==> src/rtl/branch_pkg.sv <==
// Shared branch encodings, 2-bit BHT counter states and the counter update rule.
package branch_pkg;

  typedef enum logic [2:0] {
    BEQ    = 3'd0,
    BNE    = 3'd1,
    BLEZ   = 3'd2,
    BGTZ   = 3'd3,
    BLTZ   = 3'd4,
    BGEZ   = 3'd5,
    B_NONE = 3'd6
  } b_type_e;

  localparam logic [1:0] SNT = 2'd0;
  localparam logic [1:0] WNT = 2'd1;
  localparam logic [1:0] WT  = 2'd2;
  localparam logic [1:0] ST  = 2'd3;

  function automatic logic [1:0] ctr_next(input logic [1:0] ctr, input logic taken);
    logic [1:0] nxt;
    nxt = ctr;
    if (taken) begin
      if (ctr != ST) nxt = ctr + 2'd1;
    end else begin
      if (ctr != SNT) nxt = ctr - 2'd1;
    end
    return nxt;
  endfunction

endpackage

==> src/rtl/branch_cond.sv <==
// Combinational evaluator for the six conditional-branch conditions.
// Zero latency; types 6/7 always resolve not-taken.
module branch_cond
  import branch_pkg::*;
#(
  parameter int WIDTH = 32
) (
  input  logic [WIDTH-1:0] rs,
  input  logic [WIDTH-1:0] rt,
  input  logic [2:0]       b_type,
  output logic             taken
);

  logic rs_neg;
  logic rs_zero;
  logic rs_eq_rt;

  assign rs_neg   = rs[WIDTH-1];
  assign rs_zero  = (rs == '0);
  assign rs_eq_rt = (rs == rt);

  always_comb begin
    taken = 1'b0;
    case (b_type)
      BEQ:     taken = rs_eq_rt;
      BNE:     taken = !rs_eq_rt;
      BLEZ:    taken = rs_neg || rs_zero;
      BGTZ:    taken = !rs_neg && !rs_zero;
      BLTZ:    taken = rs_neg;
      BGEZ:    taken = !rs_neg;
      default: taken = 1'b0;
    endcase
  end

endmodule

==> src/rtl/d_branch_resolve_bht.sv <==
// D-stage branch resolution with a 2-bit-counter BHT and saturating statistics.
// Prediction and compare are combinational; table/counter updates land one cycle after commit, held off while d_stall.
module d_branch_resolve_bht
  import branch_pkg::*;
#(
  parameter int         WIDTH    = 32,
  parameter int         DEPTH    = 64,
  parameter int         CNT_W    = 16,
  parameter logic [1:0] INIT_CTR = 2'b01
) (
  input  logic             clk,
  input  logic             reset,
  input  logic [31:0]      f_pc,
  output logic             f_pred_taken,
  input  logic             d_valid,
  input  logic             d_stall,
  input  logic [31:0]      d_pc,
  input  logic [WIDTH-1:0] d_rs,
  input  logic [WIDTH-1:0] d_rt,
  input  logic [2:0]       d_b_type,
  input  logic             d_pred_taken,
  output logic             d_taken,
  output logic             d_mispredict,
  output logic [CNT_W-1:0] branch_cnt,
  output logic [CNT_W-1:0] mispred_cnt
);

  localparam int IDX_W = $clog2(DEPTH);

  logic [1:0]       bht [DEPTH];
  logic [IDX_W-1:0] f_idx;
  logic [IDX_W-1:0] d_idx;
  logic             cond_taken;
  logic             is_br;
  logic             commit;

  assign f_idx = f_pc[IDX_W+1:2];
  assign d_idx = d_pc[IDX_W+1:2];

  branch_cond #(.WIDTH(WIDTH)) u_cond (
    .rs     (d_rs),
    .rt     (d_rt),
    .b_type (d_b_type),
    .taken  (cond_taken)
  );

  assign is_br        = d_valid && (d_b_type < B_NONE);
  assign d_taken      = is_br && cond_taken;
  assign d_mispredict = is_br && (cond_taken != d_pred_taken);
  assign commit       = is_br && !d_stall;

  // Read is from the registered table, so a same-cycle write to this index is not visible yet.
  assign f_pred_taken = bht[f_idx][1];

  always_ff @(posedge clk or posedge reset) begin
    if (reset) begin
      for (int i = 0; i < DEPTH; i++) begin
        bht[i] <= INIT_CTR;
      end
    end else if (commit) begin
      bht[d_idx] <= ctr_next(bht[d_idx], d_taken);
    end
  end

  always_ff @(posedge clk or posedge reset) begin
    if (reset) begin
      branch_cnt  <= '0;
      mispred_cnt <= '0;
    end else if (commit) begin
      if (branch_cnt != '1) branch_cnt <= branch_cnt + 1'b1;
      if (d_mispredict && (mispred_cnt != '1)) mispred_cnt <= mispred_cnt + 1'b1;
    end
  end

endmodule

==> config.mk <==
export PLATFORM = asap7
export DESIGN_NAME = d_branch_resolve_bht
export DESIGN_NICKNAME = d
export VERILOG_FILES = /design/src/rtl/branch_pkg.sv /design/src/rtl/branch_cond.sv /design/src/rtl/d_branch_resolve_bht.sv
export SDC_FILE = /design/constraint.sdc
export NUM_CORES = 1
export LEC_CHECK = 0
export ABC_AREA = 1
export BUFFER_PORTS_ARGS = -buffer_cell BUFx2_ASAP7_75t_R
export CORE_MARGIN = 1
export CORE_UTILIZATION = 60
export CORNER = TC
export CTS_CLUSTER_DIAMETER = 20
export DETAILED_ROUTE_END_ITERATION = 8
export GPL_ROUTABILITY_DRIVEN = 0
export PLACE_DENSITY = 0.86
export SETUP_SLACK_MARGIN = 40.0
export SYNTH_ARGS = -nofsm -noshare
export SYNTH_HDL_FRONTEND = slang
export SYNTH_SLANG_ARGS = --single-unit
export TNS_END_PERCENT = 5
==> constraint.sdc <==
# times in ps, capacitances in fF
create_clock -name clk -period 1970 [get_ports clk]
set_input_delay 197 -clock clk [delete_from_list [all_inputs] [get_ports clk]]
set_output_delay 197 -clock clk [all_outputs]
set_load 2 [all_outputs]
Word level (Yosys, flattened, before mapping)
Index checks and enable logic that the tools add are counted.
{ "totals": {"register_bits": 160, "inputBits": 136, "output_inout_bits": 35} }
{ "classes": {"add_sub_neg": 4, "magnitude_cmp": 4, "eq_ne": 10, "n_mux": 14, "bitwise_logic": 2, "reduce_logical": 17} }
{ "op_table": {"columns": ["cell", "count"], "rows": [
  ["bitwise mux 128 bit", 1],
  ["adder 16 x 1 -> 16 bit, second input constant", 2],
  ["== test 32 bit", 1],
  ["zero test 32 bit", 1],
  ["inequality test 16 bit, second input constant", 2],
  ["binary-select mux 2 bit (select 6 bit)", 2],
  ["two-way mux 2 bit", 9],
  ["greater-or-equal comparator 7 bit, second input constant", 2],
  ["inverter 6 -> 7 bit", 2],
  ["demux 2 bit (select 6 bit)", 1],
  ["logical AND 1 bit", 7],
  ["less-than comparator 7 x 1 -> 1 bit, second input constant", 1],
  ["== test 3 x 2 -> 1 bit, second input constant", 2],
  ["== test 3 bit, second input constant", 2],
  ["case mux 1 bit (6 select lines)", 1],
  ["zero test 1 bit", 4],
  ["AND reduction 2 bit", 2],
  ["== test 3 x 1 -> 1 bit, second input constant", 1],
  ["zero test 3 bit", 1],
  ["less-than comparator 3 bit, second input constant", 1],
  ["adder 2 x 1 -> 2 bit, second input constant", 1],
  ["inequality test 2 bit, second input constant", 1],
  ["nonzero test 2 bit", 1],
  ["subtractor 2 x 1 -> 2 bit, second input constant", 1],
  ["other kinds (2)", 2]
]} }

Depth between registers and ports, before layout
Gate-level depths: netlist of run 1.
{ "logic_depth": {"ltp_word": 9, "depth_mapped": 16} }

Cells and area by module
A second synthesis of run 1 with hierarchy kept.
{ "hier_totals": {"hier_cells": 1329, "area_unflattened_um2": 172.540} }
{ "modules_own_cells": {"columns": ["module", "instances", "cells_each", "area_per_inst_um2", "seq_area_each_um2"], "rows": [
  ["d_branch_resolve_bht", 1, 1217, 159.636, 60.653],
  ["branch_cond", 1, 112, 12.903, 0.000]
]} }

Worst setup path before layout of run 1
No wires, ideal clock.
{ "synth_timing": {"path_kind": "input to output", "startpoint": "in d_rt[19]", "endpoint": "out d_mispredict", "arrival_ps": 434.5, "slack_ps": 1338.5, "cell_stages": 12, "n_path_buf": 2, "path_cell_list": "XOR2x2 -> NOR2x1 -> NAND2x1 -> NOR2x1 -> NAND2x1 -> INVx1 -> AOI21x1 -> NOR2x1 -> NAND3x1 -> AOI21x1 -> BUFx3 -> BUFx4f"} }
{ "synth_via": {"elab_chain_len": 5} }
{ "synth_rtl": {"columns": ["item", "line", "source"], "rows": [
  ["start, declared", "d_branch_resolve_bht.sv:19", "input logic [WIDTH-1:0] d_rt,"],
  ["== test 32 bit (*)", "branch_cond.sv:20", "assign rs_eq_rt = (rs == rt);"],
  ["zero test 1 bit", "branch_cond.sv:26", "BNE: taken = !rs_eq_rt;"],
  ["case mux 1 bit (6 select lines) (*)", "branch_cond.sv:24", "case (b_type)"],
  ["inequality test 1 bit (*)", "d_branch_resolve_bht.sv:49", "assign d_mispredict = is_br && (cond_taken != d_pred_taken);"],
  ["logical AND 1 bit (*)", "d_branch_resolve_bht.sv:49", null],
  ["end, declared", "d_branch_resolve_bht.sv:23", "output logic d_mispredict,"]
]} }
Mark *: on every way between the ends. The rest lies on a longest branch, timed or not.

Worst setup path after layout of run 1
{ "layout_timing": {"startpoint": "in f_pc[2]", "endpoint": "out f_pred_taken"} }
{ "layout_via": {"elab_chain_len": 4} }
{ "layout_rtl": {"columns": ["item", "line", "source"], "rows": [
  ["start, declared", "d_branch_resolve_bht.sv:13", "input logic [31:0] f_pc,"],
  ["inverter 6 -> 7 bit (implied by the code)", "d_branch_resolve_bht.sv:53", "assign f_pred_taken = bht[f_idx][1];"],
  ["binary-select mux 2 bit (select 6 bit)", "d_branch_resolve_bht.sv:53", null],
  ["two-way mux 2 bit (implied by the code) (2 in a row)", "d_branch_resolve_bht.sv:53", null],
  ["end, declared", "d_branch_resolve_bht.sv:14", "output logic f_pred_taken,"]
]} }
Every way passes these cells. The select of a mux whose other input is x is not followed.

==> results of run 1 <==
final cells by class:
| class | instances | area [sq um] |
|---|---|---|
| Timing Repair Buffer | 125 | 9.45 |
| Clock buffer | 17 | 3.37 |
| Tap cell | 124 | 3.62 |
| Multi-Input combinational cell | 925 | 94.0 |
| Fill cell | 1424 | 92.7 |
| Inverter | 188 | 8.54 |
| Clock inverter | 15 | 3.54 |
| Sequential cell | 160 | 60.7 |
| Tie cell | 160 | 7.00 |
synthesized netlist by cell type (all sizes together), types with 17 or more instances:
library cell,number,area share
NOR2,226,0.12
INV,188,0.049
NAND2,164,0.084
DFFASRHQN,160,0.35
AOI21,147,0.099
AO21,108,0.055
BUF,63,0.053
XOR2,56,0.052
AND3,50,0.027
OA21,49,0.029
AND2,37,0.019
OAI21,34,0.023
NAND3,17,0.016
logic make-up after synthesis:
logic type,Yosys count
AOI/OAI and AO/OA,361
xor gates and xnor gates,56
adders and majority gates,1
buffers and inverters,251
DFF,160
other,1
and+or+nand+nor,507
registers in the layout, summed over array words and instances, names as in the netlist:
| signal | count |
|---|---|
| branch_cnt | 16 |
| bht | 128 |
| mispred_cnt | 16 |
how the worst min path moves through the flow:
stage                    start  cells after the start  slack [ps]         endpoint
2_1_floorplan  mispred_cnt[15]                      1          54  mispred_cnt[15]
3_3_place_gp   mispred_cnt[15]                      1          56  mispred_cnt[15]
3_5_place_dp   mispred_cnt[15]                      1          56  mispred_cnt[15]
4_1_cts        mispred_cnt[15]                      1          56  mispred_cnt[15]
5_1_grt        mispred_cnt[15]                      1          59  mispred_cnt[15]
6_report       mispred_cnt[15]                      1          56  mispred_cnt[15]
cells in the final DEF, fill, tap and decap left out, types with 2 or more instances in the layout:
| cell | Yosys | routed |
|---|---|---|
| AOI21x1 | 147 | 147 |
| AO22x2 | 3 | 3 |
| BUFx10 | 0 | 17 |
| INVx2 | 3 | 3 |
| OAI21x1 | 34 | 34 |
| OA21x2 | 49 | 49 |
| INVx1 | 181 | 180 |
| AO21x1 | 108 | 108 |
| AND3x1 | 43 | 43 |
| DFFASRHQNx1 | 160 | 160 |
| INVx4 | 1 | 4 |
| BUFx6f | 7 | 2 |
| INVx5 | 1 | 2 |
| AOI22x1 | 8 | 8 |
| AND2x2 | 37 | 37 |
| NOR2x1 | 225 | 225 |
| CKINVDCx5p33 | 0 | 2 |
| BUFx3 | 9 | 4 |
| BUFx2 | 24 | 118 |
| XOR2x2 | 56 | 56 |
| TIEHIx1 | 1 | 160 |
| CKINVDCx6p67 | 0 | 4 |
| AO22x1 | 7 | 7 |
| OR3x1 | 6 | 6 |
| OA211x2 | 3 | 3 |
| INVx8 | 1 | 4 |
| AND3x2 | 6 | 6 |
| NOR3x1 | 3 | 3 |
| NAND3x1 | 17 | 17 |
| AND4x1 | 2 | 2 |
| AO221x1 | 2 | 2 |
| NAND2x1 | 163 | 163 |
metal layers:
metal / vias to the layer above / part of all wire / track usage
M1: 4561 / - / -
M6: 0 / 0.00059 / 0
M5: 3 / 0.021 / 0.0217
M2: 6449 / 0.32 / 0.260
M4: 66 / 0.14 / 0.0359
M7: - / 0 / 0
M3: 905 / 0.52 / 0.254
where the power goes:
| group | switching [mW] | total [mW] | internal [mW] |
|---|---|---|---|
| combinational | 0.0494 | 0.0800 | 0.0305 |
| clock | 0.0473 | 0.0890 | 0.0417 |
| sequential | 0.00555 | 0.0863 | 0.0807 |
| total | 0.102 | 0.255 | 0.153 |
==> flow_summary.json, run 1 <==
{
  "clk_pin_slew_ps": 19,
  "critical_path_depth": 11,
  "syn_inst": 1337,
  "r2r_start": "branch_cnt[0]",
  "cts-resized-gates": 0,
  "power_density_nw_per_um2": 1340,
  "fmax_mhz": 1190,
  "synth_flop_cell": "DFFASRHQNx1",
  "drive_above_1_share": 0.204,
  "h-tree-depth": 4,
  "wl_per_cell_um": 1.99,
  "worst_setup_path_end_kind": "primary output",
  "power_mw": 0.255,
  "m2_length_um": 1090,
  "place_area_sq_um": 183,
  "whs_ps": 56.0,
  "holdBufCountCts": 0,
  "via_count": 12000,
  "synth_xor_area_frac": 0.0521,
  "critical_path_buf_inv_count": 3,
  "worstPathMaxFanout": 43,
  "num_rows": 62,
  "min_path_type": "flop to flop",
  "ys_ff_latch": 160,
  "max_slew.worst_pin.slew_ps": 229,
  "portBuffers": 118,
  "post-cts-setup-buffers": 0,
  "die_area_sq_um": 359,
  "n_antenna_cell": 0,
  "vias_per_cell": 6.99,
  "finalNonFillerCells": 1714,
  "core_area_sq_um": 283,
  "dpl.cell_count": 1682,
  "pre_cts_ws_ps": 1141,
  "synthSimpleGateAreaFrac": 0.268,
  "endpoint": "f_pred_taken",
  "syn_area_sq_um": 172,
  "slew_viol_final": 0,
  "cts-root-buf": "BUFx4",
  "yosysWarnings": 1,
  "irDropWorstVdd_v": 0.000653,
  "synth_comb_area_leader": "simple AND/OR/NAND/NOR gates",
  "crit_top_cell": "OA21x2",
  "syn2layout_area_growth_pct": 10.3,
  "yosys.area_share.adder": 0.000761,
  "hpwl_um": 2330,
  "leakage_nw": 134,
  "drc": 0,
  "path_cells": "BUFx2 -> INVx1 -> OA21x2 -> OA21x2 -> AO21x1 -> OA21x2 -> OA21x2 -> OA21x2 -> OAI21x1 -> NAND2x1 -> BUFx2",
  "cts_tree": "built",
  "report.final.hold_viol_count": 0,
  "dr.pass1.iters": 4,
  "cp-start-kind": "input pin",
  "worstSetupStartpoint": "f_pc[2]",
  "grt_pass1_vias": 11400,
  "grt_max_degree": 93,
  "fin_tns_setup_ps": 0,
  "die_h_um": 19.0,
  "die_w_um": 19.0,
  "ys_types": 38,
  "gr-total-overflow": 0,
  "crit_arrival_ps": 640,
  "finalCritPeriodShare": 0.425,
  "fin_util": 0.672,
  "initial_core_util": 0.609,
  "stdcell_area_sq_um": 190,
  "r2r_cells": 11,
  "seq_area_frac_synth": 0.352,
  "status": "finished, final reports clean",
  "grt_usage": 0.118,
  "min_period_ps": 837,
  "synth_compound_gate_area_share": 0.225,
  "synthArstFlopShare": 1.00,
  "nNetsFinal": 1713,
  "setup_ws_ps": 1133,
  "wl_um": 3410,
  "relSlewSlack": 0.283,
  "m4_length_um": 487,
  "avgSynthCellArea_sq_um": 0.129,
  "rsz0062_at_grt": "no",
  "antenna_left": 0,
  "clock-sinks": 160,
  "path_class": "input pin to primary output",
  "r2r_setup_slack_ps": 1500,
  "cpPeakStageDelay_ps": 135,
  "reg2reg_to": "branch_cnt[11]",
  "routed-wl-m3_um": 1760,
  "cpMaxStageDelayCell": "INVx1",
  "cts_buffer_depth": 2,
  "drv_cap": 0,
  "critPathRequiredTime_ps": 1773,
  "cts_buffers": 17,
  "io_pins": 171,
  "drt_iter0_drc": 219,
  "skew_ps": 6.77,
  "setup_viol": 0,
  "critPathTopFamily": "buffers and inverters",
  "clkLatencyLatePin_ps": 88,
  "grt_pass1_wl_um": 5540
}
(Power assumes the default switching activity.)
==> run 2: changes to the inputs <==
--- a/config.mk
+++ b/config.mk
@@ -8,12 +8,12 @@
 export ABC_AREA = 1
 export BUFFER_PORTS_ARGS = -buffer_cell BUFx2_ASAP7_75t_R
 export CORE_MARGIN = 1
-export CORE_UTILIZATION = 60
+export CORE_UTILIZATION = 54
 export CORNER = TC
 export CTS_CLUSTER_DIAMETER = 20
 export DETAILED_ROUTE_END_ITERATION = 8
 export GPL_ROUTABILITY_DRIVEN = 0
-export PLACE_DENSITY = 0.86
+export PLACE_DENSITY = 0.82
 export SETUP_SLACK_MARGIN = 40.0
 export SYNTH_ARGS = -nofsm -noshare
 export SYNTH_HDL_FRONTEND = slang
==> constraint.sdc (replaced) <==
# times in ps, capacitances in fF
create_clock -name clk -period 710 [get_ports clk]
set_input_delay 71 -clock clk [delete_from_list [all_inputs] [get_ports clk]]
set_output_delay 71 -clock clk [all_outputs]
set_load 2 [all_outputs]
==> flow_summary.json, run 2 (synthesized netlist as in run 1, its figures left out) <==
{
  "report.final.hold_viol_count": 0,
  "grt_pass1_wl_um": 5560,
  "reg2reg_to": "branch_cnt[1]",
  "die_w_um": 19.9,
  "cts_buffers": 17,
  "cp-start-kind": "input pin",
  "comb_power_share": 0.324,
  "n_antenna_cell": 0,
  "drt_iter0_drc": 281,
  "setup_ws_ps": 192,
  "endpoint": "bht[105]",
  "setup_viol": 0,
  "r2r_setup_slack_ps": 246,
  "seqPwrFrac": 0.348,
  "grt_pass1_vias": 11400,
  "clock-sinks": 160,
  "skew_ps": 6.71,
  "routed-wl-m3_um": 1780,
  "gr-total-overflow": 0,
  "portBuffers": 118,
  "layout_commonest_cell": "NOR2x1",
  "m2_length_um": 1140,
  "final_cell_mix": "NOR2x1, INVx1, NAND2x1",
  "die_h_um": 19.9,
  "top_register": "bht",
  "rsz0062_at_grt": "no",
  "drive_above_1_share": 0.206,
  "min_path_type": "input pin to async pin",
  "vias_per_cell": 6.91,
  "worst_setup_path_end_kind": "flop",
  "drc": 0,
  "clk_pin_slew_ps": 17,
  "core_area_sq_um": 313,
  "pre_cts_ws_ps": 118,
  "irDropWorstVdd_v": 0.00156,
  "die_area_sq_um": 395,
  "cts-resized-gates": 0,
  "min_period_ps": 518,
  "num_rows": 65,
  "dpl.cell_count": 1692,
  "via_count": 11900,
  "grt_usage": 0.110,
  "worstPathMaxFanout": 35,
  "holdBufCountCts": 0,
  "leakage_nw": 134,
  "stdcell_area_sq_um": 189,
  "post-cts-setup-buffers": 0,
  "finalCritPeriodShare": 0.729,
  "fin_tns_setup_ps": 0,
  "relSlewSlack": 0.186,
  "slew_viol_final": 0,
  "nNetsFinal": 1717,
  "drv_cap": 0,
  "status": "finished, final reports clean",
  "antenna_left": 0,
  "dr.pass1.iters": 4,
  "cts_buffer_depth": 2,
  "critPathRequiredTime_ps": 769,
  "fmax_mhz": 1930,
  "worstSetupStartpoint": "d_pc[2]",
  "place_area_sq_um": 184,
  "io_pins": 171,
  "h-tree-depth": 4,
  "grt_max_degree": 87,
  "top_regs": "bht (128), branch_cnt (16), mispred_cnt (16)",
  "cts_tree": "built",
  "hpwl_um": 2400,
  "p_sw_mw": 0.263,
  "r2r_start": "branch_cnt[0]",
  "cts-root-buf": "BUFx4",
  "r2r_cells": 11,
  "largest_reg_flops": 128,
  "finalNonFillerCells": 1724,
  "initial_core_util": 0.551,
  "crit_arrival_ps": 577,
  "clkLatencyLatePin_ps": 87,
  "max_slew.worst_pin.slew_ps": 261,
  "m4_length_um": 480,
  "power.internal_mw": 0.425,
  "syn2layout_area_growth_pct": 9.62,
  "wl_per_cell_um": 2.01,
  "power_density_nw_per_um2": 3640,
  "path_class": "input pin to flop",
  "sw_frac_of_total": 0.382,
  "wl_um": 3460,
  "pwr-share-clk": 0.328
}
-- run 2: cell type report --
class                      instances  area (sq um)
inverter                         188          8.56
sequential                       160          60.7
tap                              130          3.79
clock inverter                    11          1.21
multi-input combinational        925          94.0
clock buffer                      21          3.76
fill                            1631           124
tie                              160          7.00
timing repair buffer             129          9.97
-- run 2: through the flow --
stage	hold slack, ps	power (mW)	util
finish	7.63	0.688	0.604
global route	9.79	0.711	0.604
CTS	16.0	0.689	0.604
detailed placement	58.5	0.467	0.588
global placement	55.8	0.463	0.588
floorplan	53.5	0.446	-
-- run 2: worst min-delay path by stage --
stage	startpoint	endpoint	slack, ps	cells after the start
after floorplan	mispred_cnt[15]	mispred_cnt[15]	54	1
after global placement	mispred_cnt[15]	mispred_cnt[15]	56	1
after detailed placement	mispred_cnt[15]	mispred_cnt[15]	59	1
after CTS	reset	branch_cnt[10]	16	2
after global routing	reset	branch_cnt[10]	10	2
final	reset	branch_cnt[10]	8	2
-- run 2: per-layer routing --
layer,up-vias,share of wire,GRT usage
M1,4569,-,-
M2,6437,0.33,0.243
M3,836,0.52,0.236
M4,64,0.14,0.0393
M5,0,0.016,0.0186
M6,0,0,0
M7,-,0,0
-- run 2: power by group through the flow --
stage / Combinational (mW) / Sequential, mW / Clock, mW
floorplan: 0.203 / 0.243 / 0
global placement: 0.219 / 0.244 / 0
detailed placement: 0.222 / 0.244 / 0
CTS: 0.223 / 0.240 / 0.226
global route: 0.235 / 0.241 / 0.235
finish: 0.223 / 0.240 / 0.226
-- run 2: critical path, stage by stage --
cell and delay, ps:
BUFx2 59, BUFx6f 54, AND3x2 71, AOI22x1 21, NAND2x1 19, OAI21x1 12, NAND2x1 24, NOR2x1 22
NAND2x2 19, INVx2 12, NAND2x1 16, OAI21x1 58, BUFx6f 54, AOI21x1 21
